Note: the PDK is modified. The flow below ran on IHP SG13G2 with a modified .lib file, in which the cells' delays, pin capacitances and power were randomly rescaled. The results are therefore not those of the original IHP SG13G2. The other PDK files (.lef, .gds, wire RC) are unchanged.

File: config.mk
export PLATFORM = ihp-sg13g2
export DESIGN_NAME = pe_dc_unpool
export DESIGN_NICKNAME = d
export VERILOG_FILES = /design/src/rtl/pe_dc_unpool.sv
export SDC_FILE = /design/constraint.sdc
export NUM_CORES = 1
export LEC_CHECK = 0
export BUFFER_PORTS_ARGS = -buffer_cell sg13g2_buf_2
export CAP_MARGIN = 10
export CORE_MARGIN = 30
export CORE_UTILIZATION = 35
export DETAILED_ROUTE_END_ITERATION = 10
export LIB_FILES = /design/modified/sg13g2_stdcell_typ_1p20V_25C.lib
export SLEW_MARGIN = 20
export SYNTH_ARGS = -nofsm -noshare
export SYNTH_HDL_FRONTEND = slang
export SYNTH_SLANG_ARGS = --single-unit
export TNS_END_PERCENT = 30
File: constraint.sdc
create_clock -name clk -period 1.5 [get_ports clk]
set_clock_uncertainty 0.15 [all_clocks]
set_input_delay 0.15 -clock clk [delete_from_list [all_inputs] [get_ports clk]]
set_output_delay 0.15 -clock clk [all_outputs]
set_load 0.01 [all_outputs]
File: src/rtl/pe_dc_unpool.sv
`default_nettype none
// ============================================================================
// Module      : pe_dc_unpool
// Description : Decoder PE. Accumulates D channels of binary XNOR-popcount,
//               binarizes against a threshold and writes the result into the
//               max-unpool position selected by the encoder's pooling index.
// Revision    : 1.0 - initial release
// ============================================================================
module pe_dc_unpool #(
    parameter  int D             = 4,
    parameter  int FH            = 3,
    parameter  int FW            = 3,
    parameter  int POOL_H        = 2,
    parameter  int POOL_W        = 2,
    parameter  int NORMREF_WIDTH = 6,
    localparam int NP            = POOL_H * POOL_W,
    localparam int ACC_W         = $clog2(D * FH * FW + 1),
    localparam int PINDEX_WIDTH  = (NP > 1) ? $clog2(NP) : 1
) (
    input  logic                     clk,
    input  logic                     rst,
    input  logic                     in_valid,
    output logic                     in_ready,
    input  logic [FH*FW-1:0]         win_in,
    input  logic [FH*FW-1:0]         weight_in,
    input  logic [PINDEX_WIDTH-1:0]  pindex_in,
    input  logic [NORMREF_WIDTH-1:0] norm_ref,
    output logic                     out_valid,
    input  logic                     out_ready,
    output logic [NP-1:0]            data_out,
    output logic [NP-1:0]            mask_out,
    output logic [ACC_W-1:0]         acc_out,
    output logic                     idx_err
);

    localparam int KN     = FH * FW;
    localparam int PC_W   = $clog2(KN + 1);
    localparam int BEAT_W = (D > 1) ? $clog2(D) : 1;
    localparam int CMP_W  = (ACC_W > NORMREF_WIDTH) ? ACC_W : NORMREF_WIDTH;

    localparam logic [BEAT_W-1:0]     c_last_beat = BEAT_W'(D - 1);
    localparam logic [PINDEX_WIDTH:0] c_np        = (PINDEX_WIDTH + 1)'(NP);

    typedef enum logic [0:0] {
        S_ACC = 1'b0,
        S_OUT = 1'b1
    } state_t;

    state_t                   state_q, state_d;
    logic [BEAT_W-1:0]        beat_q,  beat_d;
    logic [ACC_W-1:0]         acc_q,   acc_d;
    logic [PINDEX_WIDTH-1:0]  pidx_q,  pidx_d;
    logic [NORMREF_WIDTH-1:0] nref_q,  nref_d;

    logic [KN-1:0]   w_match;
    logic [PC_W-1:0] w_pc;
    logic            w_bit;
    logic            w_idx_ok;

    always_comb begin
        w_match = ~(win_in ^ weight_in);
        w_pc    = '0;
        for (int k = 0; k < KN; k++) begin
            w_pc = w_pc + PC_W'(w_match[k]);
        end
    end

    // Threshold compare done at the wider of the two widths, both zero-extended.
    assign w_bit    = (CMP_W'(acc_q) >= CMP_W'(nref_q));
    assign w_idx_ok = ({1'b0, pidx_q} < c_np);

    always_comb begin
        state_d = state_q;
        beat_d  = beat_q;
        acc_d   = acc_q;
        pidx_d  = pidx_q;
        nref_d  = nref_q;
        case (state_q)
            S_ACC: begin
                if (in_valid) begin
                    if (beat_q == '0) begin
                        acc_d  = ACC_W'(w_pc);
                        pidx_d = pindex_in;
                        nref_d = norm_ref;
                    end else begin
                        acc_d = acc_q + ACC_W'(w_pc);
                    end
                    if (beat_q == c_last_beat) begin
                        beat_d  = '0;
                        state_d = S_OUT;
                    end else begin
                        beat_d = beat_q + 1'b1;
                    end
                end
            end
            S_OUT: begin
                if (out_ready) begin
                    state_d = S_ACC;
                    beat_d  = '0;
                end
            end
            default: begin
                state_d = S_ACC;
                beat_d  = '0;
            end
        endcase
    end

    always_ff @(posedge clk) begin
        if (rst) begin
            state_q <= S_ACC;
            beat_q  <= '0;
            acc_q   <= '0;
            pidx_q  <= '0;
            nref_q  <= '0;
        end else begin
            state_q <= state_d;
            beat_q  <= beat_d;
            acc_q   <= acc_d;
            pidx_q  <= pidx_d;
            nref_q  <= nref_d;
        end
    end

    // Outputs are gated by rst so they are defined even before the first edge.
    always_comb begin
        in_ready  = rst || (state_q == S_ACC);
        out_valid = 1'b0;
        data_out  = '0;
        mask_out  = '0;
        acc_out   = '0;
        idx_err   = 1'b0;
        if (!rst && (state_q == S_OUT)) begin
            out_valid = 1'b1;
            acc_out   = acc_q;
            if (w_idx_ok) begin
                data_out = NP'(w_bit) << pidx_q;
                mask_out = NP'(1) << pidx_q;
            end else begin
                idx_err = 1'b1;
            end
        end
    end

endmodule
`default_nettype wire

File: ihp-sg13g2_excerpts/config.mk
# Some lines of ihp-sg13g2/config.mk
# A value set with ?= is a default, which the design's own settings replace.
export DONT_USE_CELLS += \
sg13g2_lgcp_1 \
sg13g2_sighold \
sg13g2_slgcp_1 \
sg13g2_dfrbp_2
export IO_PLACER_V ?= Metal2
export IO_PLACER_H ?= Metal3
export CORE_MARGIN ?= 17.5
export PLACE_DENSITY ?= 0.65
export MIN_ROUTING_LAYER    ?= Metal2
export MAX_ROUTING_LAYER    ?= Metal5
File: ihp-sg13g2_excerpts/tech.lef
# Some lines of ihp-sg13g2/lef/sg13g2_tech.lef
LAYER Metal2
  TYPE ROUTING ;
  DIRECTION VERTICAL ;
  PITCH 0.48 ;
  WIDTH 0.20 ;
END Metal2
LAYER Metal3
  TYPE ROUTING ;
  DIRECTION HORIZONTAL ;
  PITCH 0.42 ;
  WIDTH 0.20 ;
END Metal3
LAYER Metal4
  TYPE ROUTING ;
  DIRECTION VERTICAL ;
  PITCH 0.48 ;
  WIDTH 0.20 ;
END Metal4
LAYER Metal5
  TYPE ROUTING ;
  DIRECTION HORIZONTAL ;
  PITCH 0.42 ;
  WIDTH 0.20 ;
END Metal5
# Some lines of ihp-sg13g2/lef/sg13g2_stdcell.lef
SITE CoreSite
  CLASS CORE ;
  SIZE 0.48 BY 3.78 ;
END CoreSite
File: ihp-sg13g2_excerpts/setRC.tcl
# Some lines of ihp-sg13g2/setRC.tcl
# Resistance in kohm and capacitance in pF, per um of wire. Final timing uses extracted values instead.
set_layer_rc -layer Metal2 -resistance 2.53519E-03 -capacitance 1.69121E-04
set_layer_rc -layer Metal3 -resistance 1.54329E-03 -capacitance 1.82832E-04
set_layer_rc -layer Metal4 -resistance 6.31424E-04 -capacitance 1.66454E-04
set_layer_rc -layer Metal5 -resistance 6.84051E-04 -capacitance 8.57431E-05
set_wire_rc -signal -resistance 2.07259E-03 -capacitance 1.73072E-04
set_wire_rc -clock -resistance 2.48603E-03 -capacitance 1.44812E-04
File: ihp-sg13g2_excerpts/modified/cells.lib
/* modified .lib: these are not the original PDK's values */
/* Excerpt of the modified library that the flow read. Cells: for some kinds of gate, the type with
   the most total area after synthesis of run 1. It also covers part of the worst setup path after
   synthesis of run 1. Delay tables are given for some arcs of that path, cut to the rows and
   columns near its slews and loads. Where several tables fit an arc's edges, the slowest sets its
   delay; tables that set no delay on this path are left out. The other tables are samples, cut to
   their first index points. Everything else is left out. */
/* /design/modified/sg13g2_stdcell_typ_1p20V_25C.lib (modified) */
library (sg13g2_stdcell_typ_1p20V_25C) {
  delay_model : table_lookup;
  capacitive_load_unit (1,pf);
  leakage_power_unit : "1pW";
  time_unit : "1ns";
  voltage_unit : "1V";
  nom_voltage : 1.2;
  power_lut_template (POWER_7x7ds1) {
    variable_1 : input_transition_time;
    variable_2 : total_output_net_capacitance;
  }
  lu_table_template (TIMING_DELAY_7x7ds1) {
    variable_1 : input_net_transition;
    variable_2 : total_output_net_capacitance;
  }
  power_lut_template (passive_POWER_7x1ds1) {
    variable_1 : input_transition_time;
  }
  cell (sg13g2_a21oi_1) {
    area : 9.072;
    cell_leakage_power : 64.1071;
    pin (Y) {
      direction : "output";
      function : "!((A1*A2)+B1)";
      max_capacitance : 0.3;
    }
    pin (A1) {
      direction : "input";
      capacitance : 0.00337559;
    }
    pin (A2) {
      direction : "input";
      capacitance : 0.00341543;
    }
    pin (B1) {
      direction : "input";
      capacitance : 0.00322368;
    }
  }
  cell (sg13g2_a22oi_1) {
    area : 10.8486;
    pin (Y) {
      direction : "output";
      function : "!((A1*A2)+(B1*B2))";
      max_capacitance : 0.3;
      timing () {
        related_pin : "B2";
        timing_sense : negative_unate;
        timing_type : combinational;
        when : "(A1 * !A2)";
        cell_rise (TIMING_DELAY_7x7ds1) {
          index_1 ("0.0186, 0.0966, 0.174");
          index_2 ("0.001, 0.0234");
          values ( \
            "0.0312812, 0.116027", \
            "0.0490997, 0.138658", \
            "0.0604161, 0.160236" \
          );
        }
      }
    }
    pin (A1) {
      direction : "input";
      capacitance : 0.00347604;
    }
    pin (A2) {
      direction : "input";
      capacitance : 0.00346717;
    }
    pin (B1) {
      direction : "input";
      capacitance : 0.00340241;
    }
    pin (B2) {
      direction : "input";
      capacitance : 0.00337724;
    }
  }
  cell (sg13g2_and2_1) {
    area : 9.072;
    cell_leakage_power : 125.225;
    pin (X) {
      direction : "output";
      function : "(A*B)";
      max_capacitance : 0.3;
      timing () {
        related_pin : "A";
        timing_sense : positive_unate;
        timing_type : combinational;
        cell_rise (TIMING_DELAY_7x7ds1) {
          index_1 ("0.0186, 0.0966");
          index_2 ("0.001, 0.0234");
          values ( \
            "0.0662975, 0.135082", \
            "0.0984872, 0.168245" \
          );
        }
      }
    }
    pin (A) {
      direction : "input";
      capacitance : 0.00289852;
    }
    pin (B) {
      direction : "input";
      capacitance : 0.00289118;
    }
  }
  cell (sg13g2_buf_1) {
    area : 7.2576;
    cell_leakage_power : 71.7061;
    pin (X) {
      direction : "output";
      function : "A";
      max_capacitance : 0.3;
    }
    pin (A) {
      direction : "input";
      capacitance : 0.0028066;
    }
  }
  cell (sg13g2_buf_4) {
    area : 14.5152;
    pin (X) {
      direction : "output";
      function : "A";
      max_capacitance : 1.2;
      timing () {
        related_pin : "A";
        timing_sense : positive_unate;
        timing_type : combinational;
        cell_fall (TIMING_DELAY_7x7ds1) {
          index_1 ("0.0186, 0.0966, 0.174");
          index_2 ("0.001, 0.0936, 0.156");
          values ( \
            "0.0355934, 0.0721882, 0.0923736", \
            "0.0569117, 0.0940813, 0.114356", \
            "0.0709792, 0.109338, 0.129595" \
          );
        }
      }
    }
    pin (A) {
      direction : "input";
      capacitance : 0.00459067;
    }
  }
  cell (sg13g2_dfrbpq_1) {
    area : 48.9888;
    cell_leakage_power : 290.994;
    pin (Q) {
      direction : "output";
      function : "IQ";
      max_capacitance : 0.3;
      timing () {
        related_pin : "CLK";
        timing_sense : non_unate;
        timing_type : rising_edge;
        cell_rise (TIMING_DELAY_7x7ds1) {
          index_1 ("0.0186, 0.0966");
          index_2 ("0.001, 0.0234, 0.039");
          values ( \
            "0.156312, 0.221556, 0.264872", \
            "0.193883, 0.259702, 0.303134" \
          );
        }
      }
    }
    pin (CLK) {
      direction : "input";
      capacitance : 0.00296356;
      internal_power () {
        rise_power (passive_POWER_7x1ds1) {
          index_1 ("0.0186, 0.0966, 0.174");
          values ( \
            "0.0192214, 0.0185493, 0.0185952" \
          );
        }
      }
    }
    pin (D) {
      direction : "input";
      capacitance : 0.00151899;
    }
    pin (RESET_B) {
      direction : "input";
      capacitance : 0.00544273;
    }
    ff (IQ,IQN) {
      clear : "RESET_B'";
      clocked_on : "CLK";
      next_state : "D";
    }
  }
  cell (sg13g2_inv_1) {
    area : 5.4432;
    cell_leakage_power : 51.6626;
    pin (Y) {
      direction : "output";
      function : "!(A)";
      max_capacitance : 0.3;
      timing () {
        related_pin : "A";
        timing_sense : negative_unate;
        timing_type : combinational;
        cell_rise (TIMING_DELAY_7x7ds1) {
          index_1 ("0.0186, 0.0966, 0.174");
          index_2 ("0.001, 0.0234");
          values ( \
            "0.0215929, 0.0891417", \
            "0.0418251, 0.133748", \
            "0.0519323, 0.169082" \
          );
        }
      }
    }
    pin (A) {
      direction : "input";
      capacitance : 0.00295347;
    }
  }
  cell (sg13g2_mux2_1) {
    area : 18.144;
    cell_leakage_power : 174.901;
    pin (X) {
      direction : "output";
      function : "(!S*A0)+(S*A1)";
      max_capacitance : 0.3;
      timing () {
        related_pin : "S";
        timing_sense : negative_unate;
        timing_type : combinational;
        when : "(A0 * !A1)";
        cell_fall (TIMING_DELAY_7x7ds1) {
          index_1 ("0.0186, 0.0966");
          index_2 ("0.001, 0.0234");
          values ( \
            "0.079006, 0.11667", \
            "0.0980354, 0.135658" \
          );
        }
      }
    }
    pin (A0) {
      direction : "input";
      capacitance : 0.00316983;
    }
    pin (A1) {
      direction : "input";
      capacitance : 0.00328846;
    }
    pin (S) {
      direction : "input";
      capacitance : 0.00575735;
    }
  }
  cell (sg13g2_nand2_1) {
    area : 7.2576;
    cell_leakage_power : 60.1217;
    pin (Y) {
      direction : "output";
      function : "!(A*B)";
      max_capacitance : 0.3;
      internal_power () {
        related_pin : "B";
        rise_power (POWER_7x7ds1) {
          index_1 ("0.0186, 0.0966");
          index_2 ("0.001, 0.0234, 0.039");
          values ( \
            "0.00266623, 0.00286789, 0.00283415", \
            "0.00245771, 0.00268182, 0.00268893" \
          );
        }
      }
    }
    pin (A) {
      direction : "input";
      capacitance : 0.00271277;
    }
    pin (B) {
      direction : "input";
      capacitance : 0.00279943;
    }
  }
  cell (sg13g2_nand4_1) {
    area : 10.8864;
    pin (Y) {
      direction : "output";
      function : "!(A*B*C*D)";
      max_capacitance : 0.3;
      timing () {
        related_pin : "D";
        timing_sense : negative_unate;
        timing_type : combinational;
        cell_fall (TIMING_DELAY_7x7ds1) {
          index_1 ("0.0186, 0.0966");
          index_2 ("0.001, 0.0234");
          values ( \
            "0.066365, 0.208712", \
            "0.0870352, 0.231988" \
          );
        }
      }
    }
    pin (A) {
      direction : "input";
      capacitance : 0.00269877;
    }
    pin (B) {
      direction : "input";
      capacitance : 0.00282972;
    }
    pin (C) {
      direction : "input";
      capacitance : 0.00284733;
    }
    pin (D) {
      direction : "input";
      capacitance : 0.00281938;
    }
  }
  cell (sg13g2_nor2_1) {
    area : 7.2576;
    cell_leakage_power : 77.1189;
    pin (Y) {
      direction : "output";
      function : "!(A+B)";
      max_capacitance : 0.3;
    }
    pin (A) {
      direction : "input";
      capacitance : 0.0035576;
    }
    pin (B) {
      direction : "input";
      capacitance : 0.0034153;
    }
  }
  cell (sg13g2_nor3_2) {
    area : 16.3296;
    pin (Y) {
      direction : "output";
      function : "!(A+B+C)";
      max_capacitance : 0.6;
      timing () {
        related_pin : "C";
        timing_sense : negative_unate;
        timing_type : combinational;
        cell_rise (TIMING_DELAY_7x7ds1) {
          index_1 ("0.0186, 0.0966");
          index_2 ("0.001, 0.0468");
          values ( \
            "0.0421311, 0.230709", \
            "0.0632699, 0.257383" \
          );
        }
      }
    }
    pin (A) {
      direction : "input";
      capacitance : 0.00673884;
    }
    pin (B) {
      direction : "input";
      capacitance : 0.00672961;
    }
    pin (C) {
      direction : "input";
      capacitance : 0.00651906;
    }
  }
  cell (sg13g2_o21ai_1) {
    area : 9.072;
    cell_leakage_power : 94.98;
    pin (Y) {
      direction : "output";
      function : "!((A1+A2)*B1)";
      max_capacitance : 0.3;
      timing () {
        related_pin : "A1";
        timing_sense : negative_unate;
        timing_type : combinational;
        cell_rise (TIMING_DELAY_7x7ds1) {
          index_1 ("0.0186, 0.0966");
          index_2 ("0.001, 0.0234, 0.039");
          values ( \
            "0.0414417, 0.138649, 0.20521", \
            "0.0591159, 0.15874, 0.225477" \
          );
        }
      }
    }
    pin (A1) {
      direction : "input";
      capacitance : 0.00293325;
    }
    pin (A2) {
      direction : "input";
      capacitance : 0.00290632;
    }
    pin (B1) {
      direction : "input";
      capacitance : 0.00279238;
    }
  }
  cell (sg13g2_or2_1) {
    area : 9.072;
    cell_leakage_power : 101.108;
    pin (X) {
      direction : "output";
      function : "(A+B)";
      max_capacitance : 0.3;
      timing () {
        related_pin : "A";
        timing_sense : positive_unate;
        timing_type : combinational;
        cell_rise (TIMING_DELAY_7x7ds1) {
          index_1 ("0.0186, 0.0966, 0.174");
          index_2 ("0.001, 0.0234, 0.039");
          values ( \
            "0.0326927, 0.0709578, 0.0961489", \
            "0.0542476, 0.0928162, 0.118038", \
            "0.0681483, 0.107221, 0.132419" \
          );
        }
      }
    }
    pin (A) {
      direction : "input";
      capacitance : 0.00269094;
    }
    pin (B) {
      direction : "input";
      capacitance : 0.00250386;
    }
  }
  cell (sg13g2_tiehi) {
    area : 7.2576;
    cell_leakage_power : 33.6783;
    pin (L_HI) {
      direction : "output";
      function : "1";
    }
  }
  cell (sg13g2_xnor2_1) {
    area : 14.5152;
    cell_leakage_power : 109.07;
    pin (Y) {
      direction : "output";
      function : "!(A^B)";
      max_capacitance : 0.3;
      timing () {
        related_pin : "A";
        timing_sense : non_unate;
        timing_type : combinational;
        cell_rise (TIMING_DELAY_7x7ds1) {
          index_1 ("0.0186, 0.0966, 0.174");
          index_2 ("0.001, 0.0234");
          values ( \
            "0.0320937, 0.109985", \
            "0.0483433, 0.128964", \
            "0.0584378, 0.145357" \
          );
        }
      }
      internal_power () {
        related_pin : "B";
        rise_power (POWER_7x7ds1) {
          index_1 ("0.0186, 0.0966");
          index_2 ("0.001, 0.0234, 0.039");
          values ( \
            "0.0132843, 0.0132291, 0.0129277", \
            "0.0127212, 0.0129845, 0.0129205" \
          );
        }
      }
    }
    pin (A) {
      direction : "input";
      capacitance : 0.00674615;
    }
    pin (B) {
      direction : "input";
      capacitance : 0.00610597;
    }
  }
}
(results with the modified .lib)
Word-level counts from Yosys, hierarchy flattened

Index checks and enable logic that the tools add are counted.

Bits of input ports: 30
Memories kept: 0
Memory bits (writable): 0
Latch bits: 0
ROM bits: 0
Output and inout port bits: 17
Flip-flop bits (word level): 17

Eq/ne operators: 3
Shift operators: 2
Multiply operators: 0
Mux-type cells: 13
Reductions and logical operators: 7
Add/subtract/negate cells: 10
Div/mod/pow operators: 0
$lt $le $gt $ge: 1
Bitwise gates (word level): 3

Operators with widths:

| kind                                             | count |
|---|---|
| adder 4 x 1 -> 4 bit                             | 5 |
| two-way mux 6 bit                                | 2 |
| NOT 9 bit                                        | 1 |
| bitwise XOR 9 bit                                | 1 |
| two-way mux 4 bit                                | 2 |
| adder 6 x 4 -> 6 bit                             | 1 |
| >= comparator 6 bit                              | 1 |
| two-way mux 2 bit                                | 3 |
| adder 3 x 1 -> 4 bit                             | 1 |
| two-way mux 1 bit                                | 4 |
| != test 2 bit (second input constant)            | 2 |
| case mux 2 bit (2 select lines)                  | 1 |
| AND reduction 2 bit                              | 2 |
| left shift 1 x 2 -> 4 bit                        | 1 |
| left shift 1 x 2 -> 4 bit (first input constant) | 1 |
| adder 2 x 1 -> 3 bit                             | 1 |
| AND reduction 3 bit                              | 1 |
| adder 1 x 1 -> 2 bit                             | 1 |
| adder 2 x 1 -> 2 bit (second input constant)     | 1 |
| equality test 2 bit (second input constant)      | 1 |
| logical NOT 2 bit                                | 1 |
| case mux 1 bit (2 select lines)                  | 1 |
| logical AND 1 bit                                | 1 |
| logical NOT 1 bit                                | 1 |
| other kinds (2)                                  | 2 |

Logic depth before layout (Yosys ltp)

Gate-level depths: netlist of run 1.

Depth after elaboration: 12
Depth in mapped cells: 12
Depth with buffers taken out: 11

Worst setup path before layout of run 1

OpenSTA, ideal clock, no wires.

Path type: input to register
Start: in win_in[0]
End: reg acc_q[4]
Data required time: 1226 ps
Arrival time: 1249 ps
Library setup time: 124 ps
Stages on the path: 12
Path slack: -23 ps
Cell sequence: xnor2_1 > xnor2_1 > xnor2_1 > xnor2_1 > a221oi_1 > mux2_1 > a21o_1 > buf_4 > a22oi_1 > nand4_1 > xnor2_1 > nor3_2

Longest elaborated chain between the ends: 12

Ends and longest elaborated chain:

| item                               | line | RTL |
|---|---|---|
| start: declaration                 | 24   | `input logic [FH*FW-1:0] win_in,` |
| bitwise XOR 9 bit                  | 61   | `w_match = ~(win_in ^ weight_in);` |
| NOT 9 bit                          | 61   |  |
| adder 1 x 1 -> 2 bit               | 64   | `w_pc = w_pc + PC_W'(w_match[k]);` |
| adder 2 x 1 -> 3 bit               | 64   |  |
| adder 3 x 1 -> 4 bit               | 64   |  |
| adder 4 x 1 -> 4 bit (5 in series) | 64   |  |
| adder 6 x 4 -> 6 bit               | 86   | `acc_d = acc_q + ACC_W'(w_pc);` |
| two-way mux 6 bit                  | 81   | `if (beat_q == '0) begin` |
| end signal: assignment             | 113  | `acc_q <= '0;` |
| end signal: assignment             | 119  | `acc_q <= acc_d;` |
| end: declaration                   | 51   | `logic [ACC_W-1:0] acc_q, acc_d;` |

Every way passes these cells.
A chain may end at the register's enable or synchronous reset.

Final worst setup path of run 1

Same ends and word-level chain as after synthesis.

Cells and area after synthesis of run 1, for the excerpt's cell types

Instances and area:

| cell type        | count | area (sq um) |
|---|---|---|
| dfrbpq_1         | 17    | 832.8 |
| nand2_1          | 40    | 290.3 |
| xnor2_1          | 19    | 275.8 |
| a21oi_1          | 28    | 254.0 |
| o21ai_1          | 25    | 226.8 |
| nor2_1           | 30    | 217.7 |
| mux2_1           | 8     | 145.2 |
| and2_1           | 6     | 54.4 |
| a22oi_1          | 5     | 54.2 |
| inv_1            | 9     | 49.0 |
| nand4_1          | 4     | 43.5 |
| buf_1            | 4     | 29.0 |
| or2_1            | 2     | 18.1 |
| nor3_2           | 1     | 16.3 |
| buf_4            | 1     | 14.5 |
| tiehi            | 1     | 7.3 |
| other types (13) | 55    | 613.3 |
| all cells        | 255   | 3142.4 |

Slew, load and delay along the worst setup path after synthesis of run 1

OpenSTA, ideal clock, no wires.

Path type: input to register
Arrival at the input port: 0.1500 ns

Arc by arc:

| cell type | arc   | edge in and out | input transition (ns) | output load (pF) | arc delay (ns) |
|---|---|---|---|---|---|
| xnor2_1   | A->Y  | fall->rise      | 0.0000                | 0.0119           | 0.0658 |
| xnor2_1   | B->Y  | rise->rise      | 0.0743                | 0.0310           | 0.1475 |
| xnor2_1   | A->Y  | rise->rise      | 0.1662                | 0.0165           | 0.1172 |
| xnor2_1   | A->Y  | rise->fall      | 0.1027                | 0.0310           | 0.1269 |
| a221oi_1  | B2->Y | fall->rise      | 0.1161                | 0.0058           | 0.1185 |
| mux2_1    | S->X  | rise->fall      | 0.0936                | 0.0029           | 0.1004 |
| a21o_1    | B1->X | fall->fall      | 0.0201                | 0.0044           | 0.0644 |
| buf_4     | A->X  | fall->fall      | 0.0202                | 0.0246           | 0.0454 |
| a22oi_1   | B2->Y | fall->rise      | 0.0192                | 0.0029           | 0.0387 |
| nand4_1   | D->Y  | rise->fall      | 0.0424                | 0.0122           | 0.1441 |
| xnor2_1   | B->Y  | fall->fall      | 0.1344                | 0.0063           | 0.0805 |
| nor3_2    | C->Y  | fall->rise      | 0.0366                | 0.0015           | 0.0491 |

Arrival time: 1.2485 ns
Data required time: 1.2258 ns
Path slack: -0.0227 ns

(results with the modified .lib)
==> flow_results.org, run 1 <==
** Synth
- Fraction of the mapped netlist area in compound gates :: 20.5%
- The synthesized design spends more area on one cell type than any other, namely sg13g2_dfrbpq_1.
- Syn Std Cell Area :: 3140 um2
- Measured against the total synthesized area, the mux share comes to 4.62%.
- Synthesis-stage register bit count :: 17
- Main combinational cell family by area after synthesis :: simple AND/OR/NAND/NOR gates
- Simple-gate share of the synthesized area :: 32.0%
- Summed over its instances, the top area cell type makes up 26.5% of the synthesized netlist area.
- Most used flip-flop cell after synthesis :: sg13g2_dfrbpq_1
- For this run, the register share of the synthesized area comes to 26.5%.
- Sorting the synthesized cells by how often they occur yields 40 x sg13g2_nand2_1, 30 x sg13g2_nor2_1, 28 x sg13g2_a21oi_1, 25 x sg13g2_o21ai_1, 19 x sg13g2_xnor2_1.
- Largest cells by area after synthesis :: sg13g2_dfrbpq_1 27%, sg13g2_nand2_1 9.2%, sg13g2_xnor2_1 8.8%
- Synth Area per Inst :: 12.3 um2
- For this run, the number of Yosys warnings is 1.
- The synthesized netlist devotes 12.9% of its cell area to XOR and XNOR gates.
- Synthesis handed over a netlist of 255 instances.
- In this run, distinct cell masters in the synthesized netlist total 29.
- In the post-synthesis netlist, the cell with the most instances is sg13g2_nand2_1.

** Global routing
- Summed over all layers, the global routing overflow is 0.
- The number of global-route vias before repair was 1994.
- The number of antenna violations at the first check in global routing came to 0.
- First-pass GRT wire length :: 11900 um
- In the global route stage, overall resource usage came out at 4.27%.
- Entering global routing, the biggest net connects 9 pins.

** Min path
- Tightest Hold Check Type :: in2reg
- Worst Hold Path Cells :: 2
- Hold path endpoint :: state_q$_SDFF_PP0_
- The worst hold path begins at rst.

** Routing
- The final layout contains routed wiring with a total length of 7490 um.
- After detailed routing, the wire length on Metal2 is 4650 um.
- Using the TritonRoute via totals, the vias-per-cell ratio works out to 5.30.
- After detailed routing, the Metal3 layer carries 2780 um of wire.
- Number of optimization iterations in the first detailed-route pass :: 4
- After detailed routing, the number of remaining DRC violations is 0.
- Wirelength per Cell :: 20.1 um
- Number of violations reported at the end of detailed-routing iteration 0 :: 87
- After detailed routing, the Metal4 layer carries 65 um of wire.
- The count of nets left with antenna violations once routing finished came out at 0.
- The routed layout has 1973 vias.
- The detailed router used layers up to and including Metal4.

** Clock tree
- CTS tree :: built
- Max clock buf depth :: 2
- Buffers inserted to repair hold after CTS numbered 0.
- Number of sinks on the clock net :: 17
- After clock tree synthesis, the clock-pin slew on the worst setup and hold paths is 0.02 ns.
- Clock tree synthesis selected as its root buffer the cell sg13g2_buf_4.
- The H-tree generated during clock tree synthesis spans 2 levels.
- At the later pin of the worst-skew pair, clock insertion delay measures 0.10 ns.
- TritonCTS created 5 clock buffers.

** Timing
- Setup violations remaining at the end of the flow were counted as 0.
- Max-fanout violation count :: 0
- The total count of hold-check failures in the final report came to 0.
- Timing would allow up to 694 MHz.
- The max-slew violation count came to 0.
- Actual slew at the worst max-slew pin :: 0.205 ns
- Setup repair after global routing could not meet its margin everywhere.
- The final critical path takes up 96.1% of the cycle.
- Worst slew slack as a fraction of its limit :: 91.8%
- Final critical path time including I/O delays and setup :: 1.44 ns

** Die
- The die covers 23900 um2.
- In this run the core area contains 25 standard-cell rows.
- In this run the standard cell core region covers 8890 um2.
- Die width :: 155 um
- Number of top-level design ports :: 47
- Initial core utilization :: 35.3%
- Die span in y :: 155 um
- The flow inserted 0 tap cells.

** Worst setup path
- Required time at the endpoint of the critical path :: 1.33 ns
- The startpoint identified for the worst register-to-register timing path is acc_q[0]$_SDFFE_PP0P_.
- The worst setup path is of the in2reg kind.
- Crit path DAT :: 1.27 ns
- Kind of capture point of the worst setup path :: flop
- The number of cells on the worst reg-to-reg path is 10.
- Register-to-register setup slack :: 0.25 ns
- The endpoint identified for the worst register-to-register timing path is acc_q[4]$_SDFFE_PP0P_.
- The worst setup path is launched from an input pin.
- Largest fanout on the critical path :: 5

** Layout
- Number of nets in the layout :: 401
- Synthesis-to-finish area growth :: 31.4%
- Utilization after layout :: 46.4%
- Cells with a size suffix above 1 make up 16.9% of the layout.
- Design Area, Final :: 4130 um2
- ANT cells :: 0

** Outcome
- Run status :: finished, final reports clean

** Job
- Number of violations of the max-capacitance limit :: 0

** Place
- Port buffering added 45 buffers.
- Placed Area :: 3990 um2
- Global placement routability congestion :: 0.494
- HPWL after detailed placement :: 6320 um

** Power and ir drop
- Power per unit of standard cell area :: 660 nW/um2
- The worst-case IR drop observed on VDD is 6190 uV.
- Summed over all cells, the static leakage comes to 0.182 uW.
area by class of cell:
type                            instances  area [um2]
Clock buffer                            8        99.8
Fill cell                             601        4760
Inverter                                9        49.0
Multi-Input combinational cell        222        2210
Sequential cell                        17         833
Tie cell                               18         131
Timing Repair Buffer                   98         809
cell usage in the layout, fill, tap and decap left out, types with 2 or more instances in the layout:
cell type	count
sg13g2_a21o_1	4
sg13g2_a21oi_1	28
sg13g2_a221oi_1	4
sg13g2_a22oi_1	5
sg13g2_and2_1	6
sg13g2_and3_1	3
sg13g2_and4_1	2
sg13g2_buf_1	47
sg13g2_buf_2	53
sg13g2_buf_4	6
sg13g2_dfrbpq_1	17
sg13g2_inv_1	9
sg13g2_mux2_1	6
sg13g2_mux2_2	2
sg13g2_nand2_1	40
sg13g2_nand2b_1	5
sg13g2_nand3_1	6
sg13g2_nand4_1	4
sg13g2_nor2_1	30
sg13g2_nor2b_1	7
sg13g2_nor3_1	11
sg13g2_o21ai_1	25
sg13g2_or2_1	2
sg13g2_tiehi	17
sg13g2_xnor2_1	19
sg13g2_xor2_1	9
kinds of logic after synthesis:
| kind of cell | Yosys count |
|---|---|
| buffers and inverters | 14 |
| xor gates and xnor gates | 28 |
| other | 2 |
| AOI/OAI and AO/OA | 66 |
| DFF | 17 |
| and+or+nand+nor | 120 |
| muxes | 8 |
registers in the layout, indices dropped and copies added, names as in the netlist:
name,flops
acc_q,6
nref_q,6
beat_q,2
pidx_q,2
state_q,1
routing by layer:
| metal | global-route usage, % | vias to the layer above |
|---|---|---|
| Metal1 | - | 1115 |
| Metal2 | 11.5 | 840 |
| Metal3 | 6.18 | 18 |
| Metal4 | 0 | 0 |
| Metal5 | 0 | - |
through the flow:
step	total power (uW)	worst slack [ns]	TNS, ns	hold slack, ns	cells
floorplan	1950	0.00240	0	0.0455	271
global placement	2280	-0.0280	-0.0698	0.115	359
detailed placement	2290	-0.0504	-0.138	0.118	359
CTS	2710	0.0542	0	0.00452	367
global route	2850	-0.0509	-0.137	0.00445	372
finish	2730	0.0585	0	0.00592	372
worst max path at each step:
stage / start / to / slack (ns) / cells past startpoint
3_5_place_dp: win_in[3] / acc_q[4]$_SDFFE_PP0P_ / -0.05 / 15
6_report: win_in[0] / acc_q[4]$_SDFFE_PP0P_ / 0.06 / 16
5_1_grt: weight_in[3] / acc_q[4]$_SDFFE_PP0P_ / -0.05 / 16
2_1_floorplan: win_in[0] / acc_q[4]$_SDFFE_PP0P_ / 0.002 / 11
3_3_place_gp: win_in[0] / acc_q[4]$_SDFFE_PP0P_ / -0.03 / 15
4_1_cts: win_in[3] / acc_q[4]$_SDFFE_PP0P_ / 0.05 / 15
repair_timing:
| action | in CTS | in global routing |
|---|---|---|
| setup endpoints to repair | 0 | 3 |
| setup buffers | 0 | 5 |
| resized for setup | 0 | 2 |
worst max-delay path, stage by stage:
cell	delay, ns
sg13g2_buf_2	0.04
sg13g2_xnor2_1	0.07
sg13g2_xnor2_1	0.10
sg13g2_buf_1	0.06
sg13g2_mux2_2	0.12
sg13g2_mux2_1	0.08
sg13g2_nand4_1	0.09
sg13g2_buf_1	0.06
sg13g2_a21o_1	0.07
sg13g2_a221oi_1	0.09
sg13g2_buf_2	0.06
sg13g2_nand4_1	0.08
sg13g2_nand4_1	0.05
sg13g2_buf_2	0.05
sg13g2_xnor2_1	0.04
sg13g2_nor3_2	0.05
where the power goes:
part	switching (uW)	internal, uW
sequential	45.1	1190
clock	128	287
combinational	447	628
total	620	2110
No activity file was read; power rests on OpenSTA's default activity.
==> inputs of run 2 (changes only) <==
--- a/config.mk
+++ b/config.mk
@@ -10,6 +10,7 @@
 export CORE_MARGIN = 30
 export CORE_UTILIZATION = 35
 export DETAILED_ROUTE_END_ITERATION = 10
+export HOLD_SLACK_MARGIN = 0.1
 export LIB_FILES = /design/modified/sg13g2_stdcell_typ_1p20V_25C.lib
 export SLEW_MARGIN = 20
 export SYNTH_ARGS = -nofsm -noshare
(results with the modified .lib)
==> run 2 against run 1 <==
Against the previous run: die area unchanged; non-clock buffer count up 13; power up 1.2%; clock power about the same; combinational power about the same; critical path type unchanged; largest cell class unchanged; largest power group unchanged.
==> flow_results.org, run 2 (synthesis results as in run 1) <==
** Job
- Number of violations of the max-capacitance limit :: 0 (unchanged)

** Timing
- Fin Setup TNS :: 0 ns (unchanged)
- Final period utilization :: 95.8% (-0.31 points)
- The max-slew violation count came to 0 (unchanged).
- Actual slew at the worst max-slew pin :: 0.204 ns (-0.00108 ns)
- The total count of hold-check failures in the final report came to 0 (unchanged).
- The number of setup violations in the final report was 0 (unchanged).
- The remaining max-slew budget at the tightest pin came to 91.9% (about the same).
- The maximum frequency from static timing analysis is 696 MHz (+0.32%).
- The number of max-fanout violations in the final report came to 0 (unchanged).
- Setup repair after global routing could not meet its margin everywhere.
- Final critical path time including I/O delays and setup :: 1.44 ns (-0.00458 ns)

** Global routing
- First-pass GRT wire length :: 12200 um (+2.2%)
- Pin count of the biggest net entering global routing :: 9 (unchanged)
- Remaining Overflow, GRT :: 0 (unchanged)
- The total global routing track utilization is 4.35% (+0.075 points).
- Initial antenna violation count :: 0 (unchanged)
- The number of global-route vias before repair was 2064 (+3.5%).

** Routing
- The average wire per cell in the routed design came to 19.9 um (-1.0%).
- The number of routed nets with antenna violations is 0 (unchanged).
- Via total after detailed routing :: 2015 (+2.1%)
- The number of iterations in the first detailed-routing pass was 4 (unchanged).
- The number of violations reported at the end of detailed-routing iteration 0 is 96 (+10%).
- The via density per instance was 5.23 (-1.3%).
- The overall routed net length was 7670 um (+2.4%).
- DRC Markers :: 0 (unchanged)

** Power and ir drop
- Power per unit of standard cell area :: 635 nW/um2 (-3.8%)
- The internal portion of total power is 2140 uW (+1.5%).
- Part of the total power dissipated in combinational logic :: 40.2% (+0.7 points)
- Sequential Power Share :: 44.8% (-0.5 points)
- The fraction of power spent switching nets is 22.5% (-0.20 points).
- Worst voltage drop across the vdd grid :: 7010 uV (+13%)
- The net switching power was 621 uW (+0.28%).
- Leakage Power :: 0.179 uW (-2.0%)
- The total power of the final layout is 2760 uW (+1.2%).
- The proportion of power drawn by the clock network came to 15.0% (-0.2 points).

** Layout
- Count of fill cells added during filler insertion :: 582 (-3.2%)
- FF+latch area :: 833 um2 (unchanged)
- Utilization after layout :: 48.8% (+2.4 points)
- Proportion of layout cells with a drive suffix above 1 :: 16.4% (-0.57 points)
- Number of nets in the layout :: 414 (+3.2%)
- Total area of multi-input combinational cells :: 2210 um2 (unchanged)
- The library cell used most frequently in the layout, excluding fill and tap cells, is sg13g2_buf_2.
- Relative to the synthesized area, the layout overhead comes to 38.1%.
- In the final layout, the registers with the most flip-flops are acc_q x6, nref_q x6.
- ANT cells :: 0 (unchanged)
- Number of standard cells in the final layout excluding fillers :: 385 (+3.5%)
- Most frequent cells in the layout :: 53 x sg13g2_buf_2, 47 x sg13g2_buf_1, 40 x sg13g2_nand2_1

** Clock tree
- The H-tree level count was 2 (unchanged).
- TritonCTS built the clock tree.
- Skew-Pair Late Insertion Delay :: 0.10 ns (about the same)
- The number of sinks on the clock net was 17 (unchanged).
- CTS root buffer :: sg13g2_buf_4
- Number of buffers created by CTS :: 5 (unchanged)
- Max clock buf depth :: 2 (unchanged)
- Clock-pin slew on the worst setup and hold paths :: 0.02 ns (about the same)

** Worst setup path
- The required arrival time at the worst endpoint came to 1.33 ns (about the same).
- Critical path start-end classification :: in2reg
- The worst path arrival time came to 1.27 ns (about the same).
- Crit Reg-Reg Startpoint :: acc_q[0]$_SDFFE_PP0P_
- Kind of capture point of the worst setup path :: flop
- The largest driver fanout on the critical path is 5 (unchanged).
- Launch point of the critical path :: win_in[0]
- The worst setup path is launched from an input pin.

** Die
- The area of the die came to 23900 um2 (unchanged).
- The number of rows in the core area came to 25 (unchanged).
- The die extent in y was 155 um (unchanged).
- Initial core utilization :: 35.3% (unchanged)
- The placeable core area came to 8890 um2 (unchanged).
- The floorplan die width was 155 um (unchanged).
- Tap cells :: 0 (unchanged)
- Number of top-level design ports :: 47 (unchanged)

** Outcome
- The run finished with clean final reports.

** Place
- The global placement routability congestion was 0.494 (unchanged).
- Count of port buffers added during placement :: 45 (unchanged)
- The cell total after placement is 359 (unchanged).
- The sum of net half-perimeters after detailed placement was 6320 um (unchanged).

** Min path
- Launch instance of the worst min-delay path :: nref_q[5]$_SDFFE_PP0P_
- Tightest Hold Check Type :: reg2reg
[run 2: cell count changes in the layout (fill, tap and decap cells not counted)]
| cell | delta |
|---|---|
| sg13g2_dlygate4sd3_1 | +13 |
[run 2: final timing paths]
| kind | to | slack [ns] | cells after the start |
|---|---|---|---|
| max | acc_q[3]$_SDFFE_PP0P_ | 0.06 | 15 |
| min | nref_q[5]$_SDFFE_PP0P_ | 0.13 | 2 |
| max reg2reg | acc_q[4]$_SDFFE_PP0P_ | 0.24 | 10 |
| min reg2reg | nref_q[5]$_SDFFE_PP0P_ | 0.13 | 2 |
[run 2: metal layers]
metal   wire [um]  up-vias  track usage, %
Metal1          -     1141               -
Metal4         53        0               0
Metal3       2800       15            6.30
Metal5          0        -               0
Metal2       4820      859            11.7
[run 2: final cells by class]
cell class                 instances  area share [%]
tie                               18            3.01
multi-input combinational        222            50.8
clock buffer                       8            2.30
inverter                           9            1.13
timing repair buffer             111            23.5
sequential                        17            19.2
[run 2: timing repair]
item	CTS	global route
setup endpoints to repair	0	3
hold buffers	13	0
hold endpoints to repair	14	0
setup buffers	0	5
gates resized for setup	0	2
[run 2: power groups by stage]
stage | logic, uW | registers, uW | clock network [uW]
2_1_floorplan | 719 | 1230 | 0
3_3_place_gp | 1040 | 1240 | 0
3_5_place_dp | 1050 | 1240 | 0
4_1_cts | 1090 | 1240 | 421
5_1_grt | 1200 | 1240 | 441
6_report | 1110 | 1240 | 413
[run 2: critical path, cell delays in order]
cell and delay (ns):
sg13g2_buf_2 0.04, sg13g2_xnor2_1 0.07, sg13g2_xnor2_1 0.10, sg13g2_buf_1 0.06
sg13g2_mux2_2 0.11, sg13g2_a21oi_1 0.05, sg13g2_and4_1 0.17, sg13g2_a21o_1 0.08
sg13g2_a221oi_1 0.05, sg13g2_buf_2 0.06, sg13g2_buf_1 0.05, sg13g2_o21ai_1 0.07
sg13g2_and4_1 0.16, sg13g2_o21ai_1 0.04, sg13g2_o21ai_1 0.02
[run 2: per-stage QoR]
stage	instance area [um2]	hold slack, ns	setup slack [ns]
CTS	4300	0.128	0.0542
finish	4340	0.127	0.0630
global placement	3990	0.115	-0.0280
global route	4340	0.139	-0.0509
floorplan	3260	0.0455	0.00240
detailed placement	3990	0.118	-0.0504
==> inputs of run 3 (changes only) <==
==> constraint.sdc (replaced) <==
create_clock -name clk -period 1.5 [get_ports clk]
set_clock_uncertainty 0.15 [all_clocks]
set_input_delay 0.225 -clock clk [delete_from_list [all_inputs] [get_ports clk]]
set_output_delay 0.225 -clock clk [all_outputs]
set_load 0.01 [all_outputs]
(results with the modified .lib)
==> run 3 against run 2 <==
Against the previous run: setup slack lost 0.054 ns; utilization grew 3.0 points; first-iteration DRC count grew 10%; design area grew 6.1%; register-to-register slack gained 0.03 ns; fmax shrank 3.6%.
==> flow_results.org, run 3 (synthesis results as in run 1) <==
** Outcome
- The flow ran to the end, and the final reports show no timing, DRC or antenna violations.

** Clock tree
- The source-to-sink clock delay at the later pin of the worst-skew pair came to 0.10 ns (about the same).
- The maximum clock path buffer count is 2 (unchanged).
- Number of H-tree branching levels :: 2 (unchanged)
- The number of sinks on the clock net was 17 (unchanged).
- The total clock buffers created by CTS is 5 (unchanged).
- The tree is rooted in a sg13g2_buf_4.
- CTS tree :: built
- The clock-pin slew on the worst setup and hold paths is 0.02 ns (about the same).

** Place
- Global placement routability congestion :: 0.487 (-1.5%)
- HPWL after detailed placement :: 6490 um (+2.7%)
- The count of port buffers added during placement was 45 (unchanged).

** Global routing
- Initial antenna violation count :: 0 (unchanged)
- The Metal4 track utilization from global routing came to 0% (unchanged).
- The total global routing track utilization came to 4.52% (+0.17 points).
- Remaining Overflow, GRT :: 0 (unchanged)
- Pin count of the biggest net entering global routing :: 9 (unchanged)
- The global-route Metal3 utilization came to 6.44% (+0.15 points).
- The fraction of Metal2 tracks used by global routing is 12.3% (+0.59 points).
- The global routing stage identified its most utilized layer as Metal2.
- First-pass GRT wire length :: 12700 um (+3.7%)
- Vias in the first global route :: 2113 (+2.4%)

** Worst setup path
- Critical path start-end classification :: in2reg
- The largest driver fanout on the critical path is 5 (unchanged).
- Crit path DAT :: 1.32 ns (+0.05 ns)
- Kind of capture point of the worst setup path :: flop
- Required time at the endpoint of the critical path :: 1.33 ns (about the same)
- Element type at the critical path start :: input pin

** Power and ir drop
- The ratio of total power to cell area is 629 nW/um2 (-0.94%).
- Worst voltage drop across the vdd grid :: 9220 uV (+32%)
- The static leakage power was 0.173 uW (-2.9%).

** Timing
- Maximum clock rate :: 671 MHz (-3.6%)
- Actual slew at the worst max-slew pin :: 0.186 ns (-0.0183 ns)
- The total count of hold-check failures in the final report came to 0 (unchanged).
- Max-fanout violation count :: 0 (unchanged)
- Final Setup Violations :: 0 (unchanged)
- Fin Setup TNS :: 0 ns (unchanged)
- Final critical path time including I/O delays and setup :: 1.49 ns (+0.0542 ns)
- Worst slew slack as a fraction of its limit :: 92.6% (+0.73 points)
- Final period utilization :: 99.4% (+3.6 points)
- Setup repair after global routing could not meet its margin everywhere.
- Number of pins exceeding their max-slew limit in the final report :: 0 (unchanged)
- Worst hold margin :: 0.116 ns (-0.0105 ns)

** Job
- The number of violations of the max-capacitance limit is 0 (unchanged).

** Layout
- Number of nets in the layout :: 436 (+5.3%)
- Most frequent cells in the layout :: 61 x sg13g2_buf_2, 61 x sg13g2_buf_1, 38 x sg13g2_nand2_1
- Synthesis-to-finish area growth :: 46.5%
- The filler cell count is 549 (-5.7%).
- Biggest registers after layout :: acc_q x6, nref_q x6
- ANT cells :: 0 (unchanged)
- The fraction of layout instances using a drive strength above 1 is 20.4% (+4.0 points).

** Routing
- The count of vias placed by the detailed router is 2121 (+5.3%).
- Number of optimization iterations in the first detailed-route pass :: 4 (unchanged)
- The overall routed net length came to 7910 um (+3.2%).
- The via density per instance is 5.21 (-0.43%).
- The number of routed nets with antenna violations is 0 (unchanged).
- DRC Markers :: 0 (unchanged)
- The average wire per cell in the routed design was 19.4 um (-2.4%).
- The number of violations reported at the end of detailed-routing iteration 0 is 106 (+10%).

** Die
- Die width :: 155 um (unchanged)
- The area of the die came to 23900 um2 (unchanged).
- The well-tap cell count is 0 (unchanged).
- Core area :: 8890 um2 (unchanged)
- Die span in y :: 155 um (unchanged)
- Initial core utilization :: 35.3% (unchanged)
- Site row count :: 25 (unchanged)
- The number of top-level pins came to 47 (unchanged).

** Min path
- Tightest Hold Check Type :: in2reg
## run 3: cell types whose count changed in the layout (fill, tap and decap cells not counted), moves of 2 or more
| cell | previous run | this run |
|---|---|---|
| sg13g2_buf_1 | 47 | 61 |
| sg13g2_buf_2 | 53 | 61 |
| sg13g2_buf_8 | 0 | 3 |
| sg13g2_dlygate4sd3_1 | 13 | 9 |
| sg13g2_nand2_1 | 40 | 38 |
| sg13g2_nand2_2 | 0 | 2 |
| sg13g2_nor3_1 | 11 | 9 |
| sg13g2_nor3_2 | 1 | 3 |
## run 3: per-stage QoR
step / utilization (%) / area [um2] / total power [uW] / worst slack [ns] / instances
finish: 51.8 / 4600 / 2900 / 0.00887 / 407
global placement: 46.9 / 4170 / 2340 / -0.101 / 380
CTS: 50.0 / 4450 / 2800 / 0.0116 / 399
global route: 51.8 / 4600 / 3040 / -0.0692 / 407
floorplan: - / 3270 / 1950 / -0.0691 / 271
detailed placement: 46.9 / 4170 / 2350 / -0.124 / 380
## run 3: final timing paths
check,from,to,slack (ns),cells past startpoint
worst min-delay path,out_ready,state_q$_SDFF_PP0_,0.12,3
worst min register to register,nref_q[0]$_SDFFE_PP0P_,nref_q[0]$_SDFFE_PP0P_,0.12,2
worst max-delay path,weight_in[0],acc_q[4]$_SDFFE_PP0P_,0.009,18
worst max register to register,state_q$_SDFF_PP0_,nref_q[5]$_SDFFE_PP0P_,0.27,8
## run 3: power by group
group | internal, uW | switching (uW) | total [uW]
registers | 1190 | 46.4 | 1240
clock network | 287 | 124 | 411
logic | 765 | 482 | 1250
## run 3: cell type report
cell class	instances	area, um2	share of cell area (%)
Inverter	9	50.8	1.10
Tie cell	18	131	2.84
Clock buffer	8	99.8	2.17
Sequential cell	17	835	18.1
Multi-Input combinational cell	222	2240	48.7
Timing Repair Buffer	133	1250	27.1
## run 3: critical path, cell delays in order
cell and delay (ns):
sg13g2_buf_16 0.03, sg13g2_xnor2_1 0.07, sg13g2_xnor2_1 0.07, sg13g2_buf_2 0.05
sg13g2_buf_1 0.04, sg13g2_mux2_2 0.11, sg13g2_buf_1 0.04, sg13g2_a22oi_1 0.07
sg13g2_and2_1 0.12, sg13g2_buf_1 0.04, sg13g2_a221oi_1 0.04, sg13g2_a221oi_1 0.06
sg13g2_buf_2 0.06, sg13g2_nand4_1 0.08, sg13g2_nand4_1 0.06, sg13g2_buf_2 0.05
sg13g2_xnor2_1 0.04, sg13g2_nor3_2 0.05
## run 3: what timing repair did
action / 4_1_cts / 5_1_grt
setup buffers: 2 / 8
cloned: 0 / 0
pin swaps: 1 / 21
endpoints found under the setup margin: 2 / 9
gates resized for setup: 1 / 15
hold buffers: 9 / 0
endpoints found under the hold margin: 8 / 0
## run 3: metal layers
layer | part of all wire, % | wire length, um
Metal2 | 59 | 4680
Metal5 | 0 | 0
Metal3 | 38 | 3040
Metal4 | 2.4 | 193
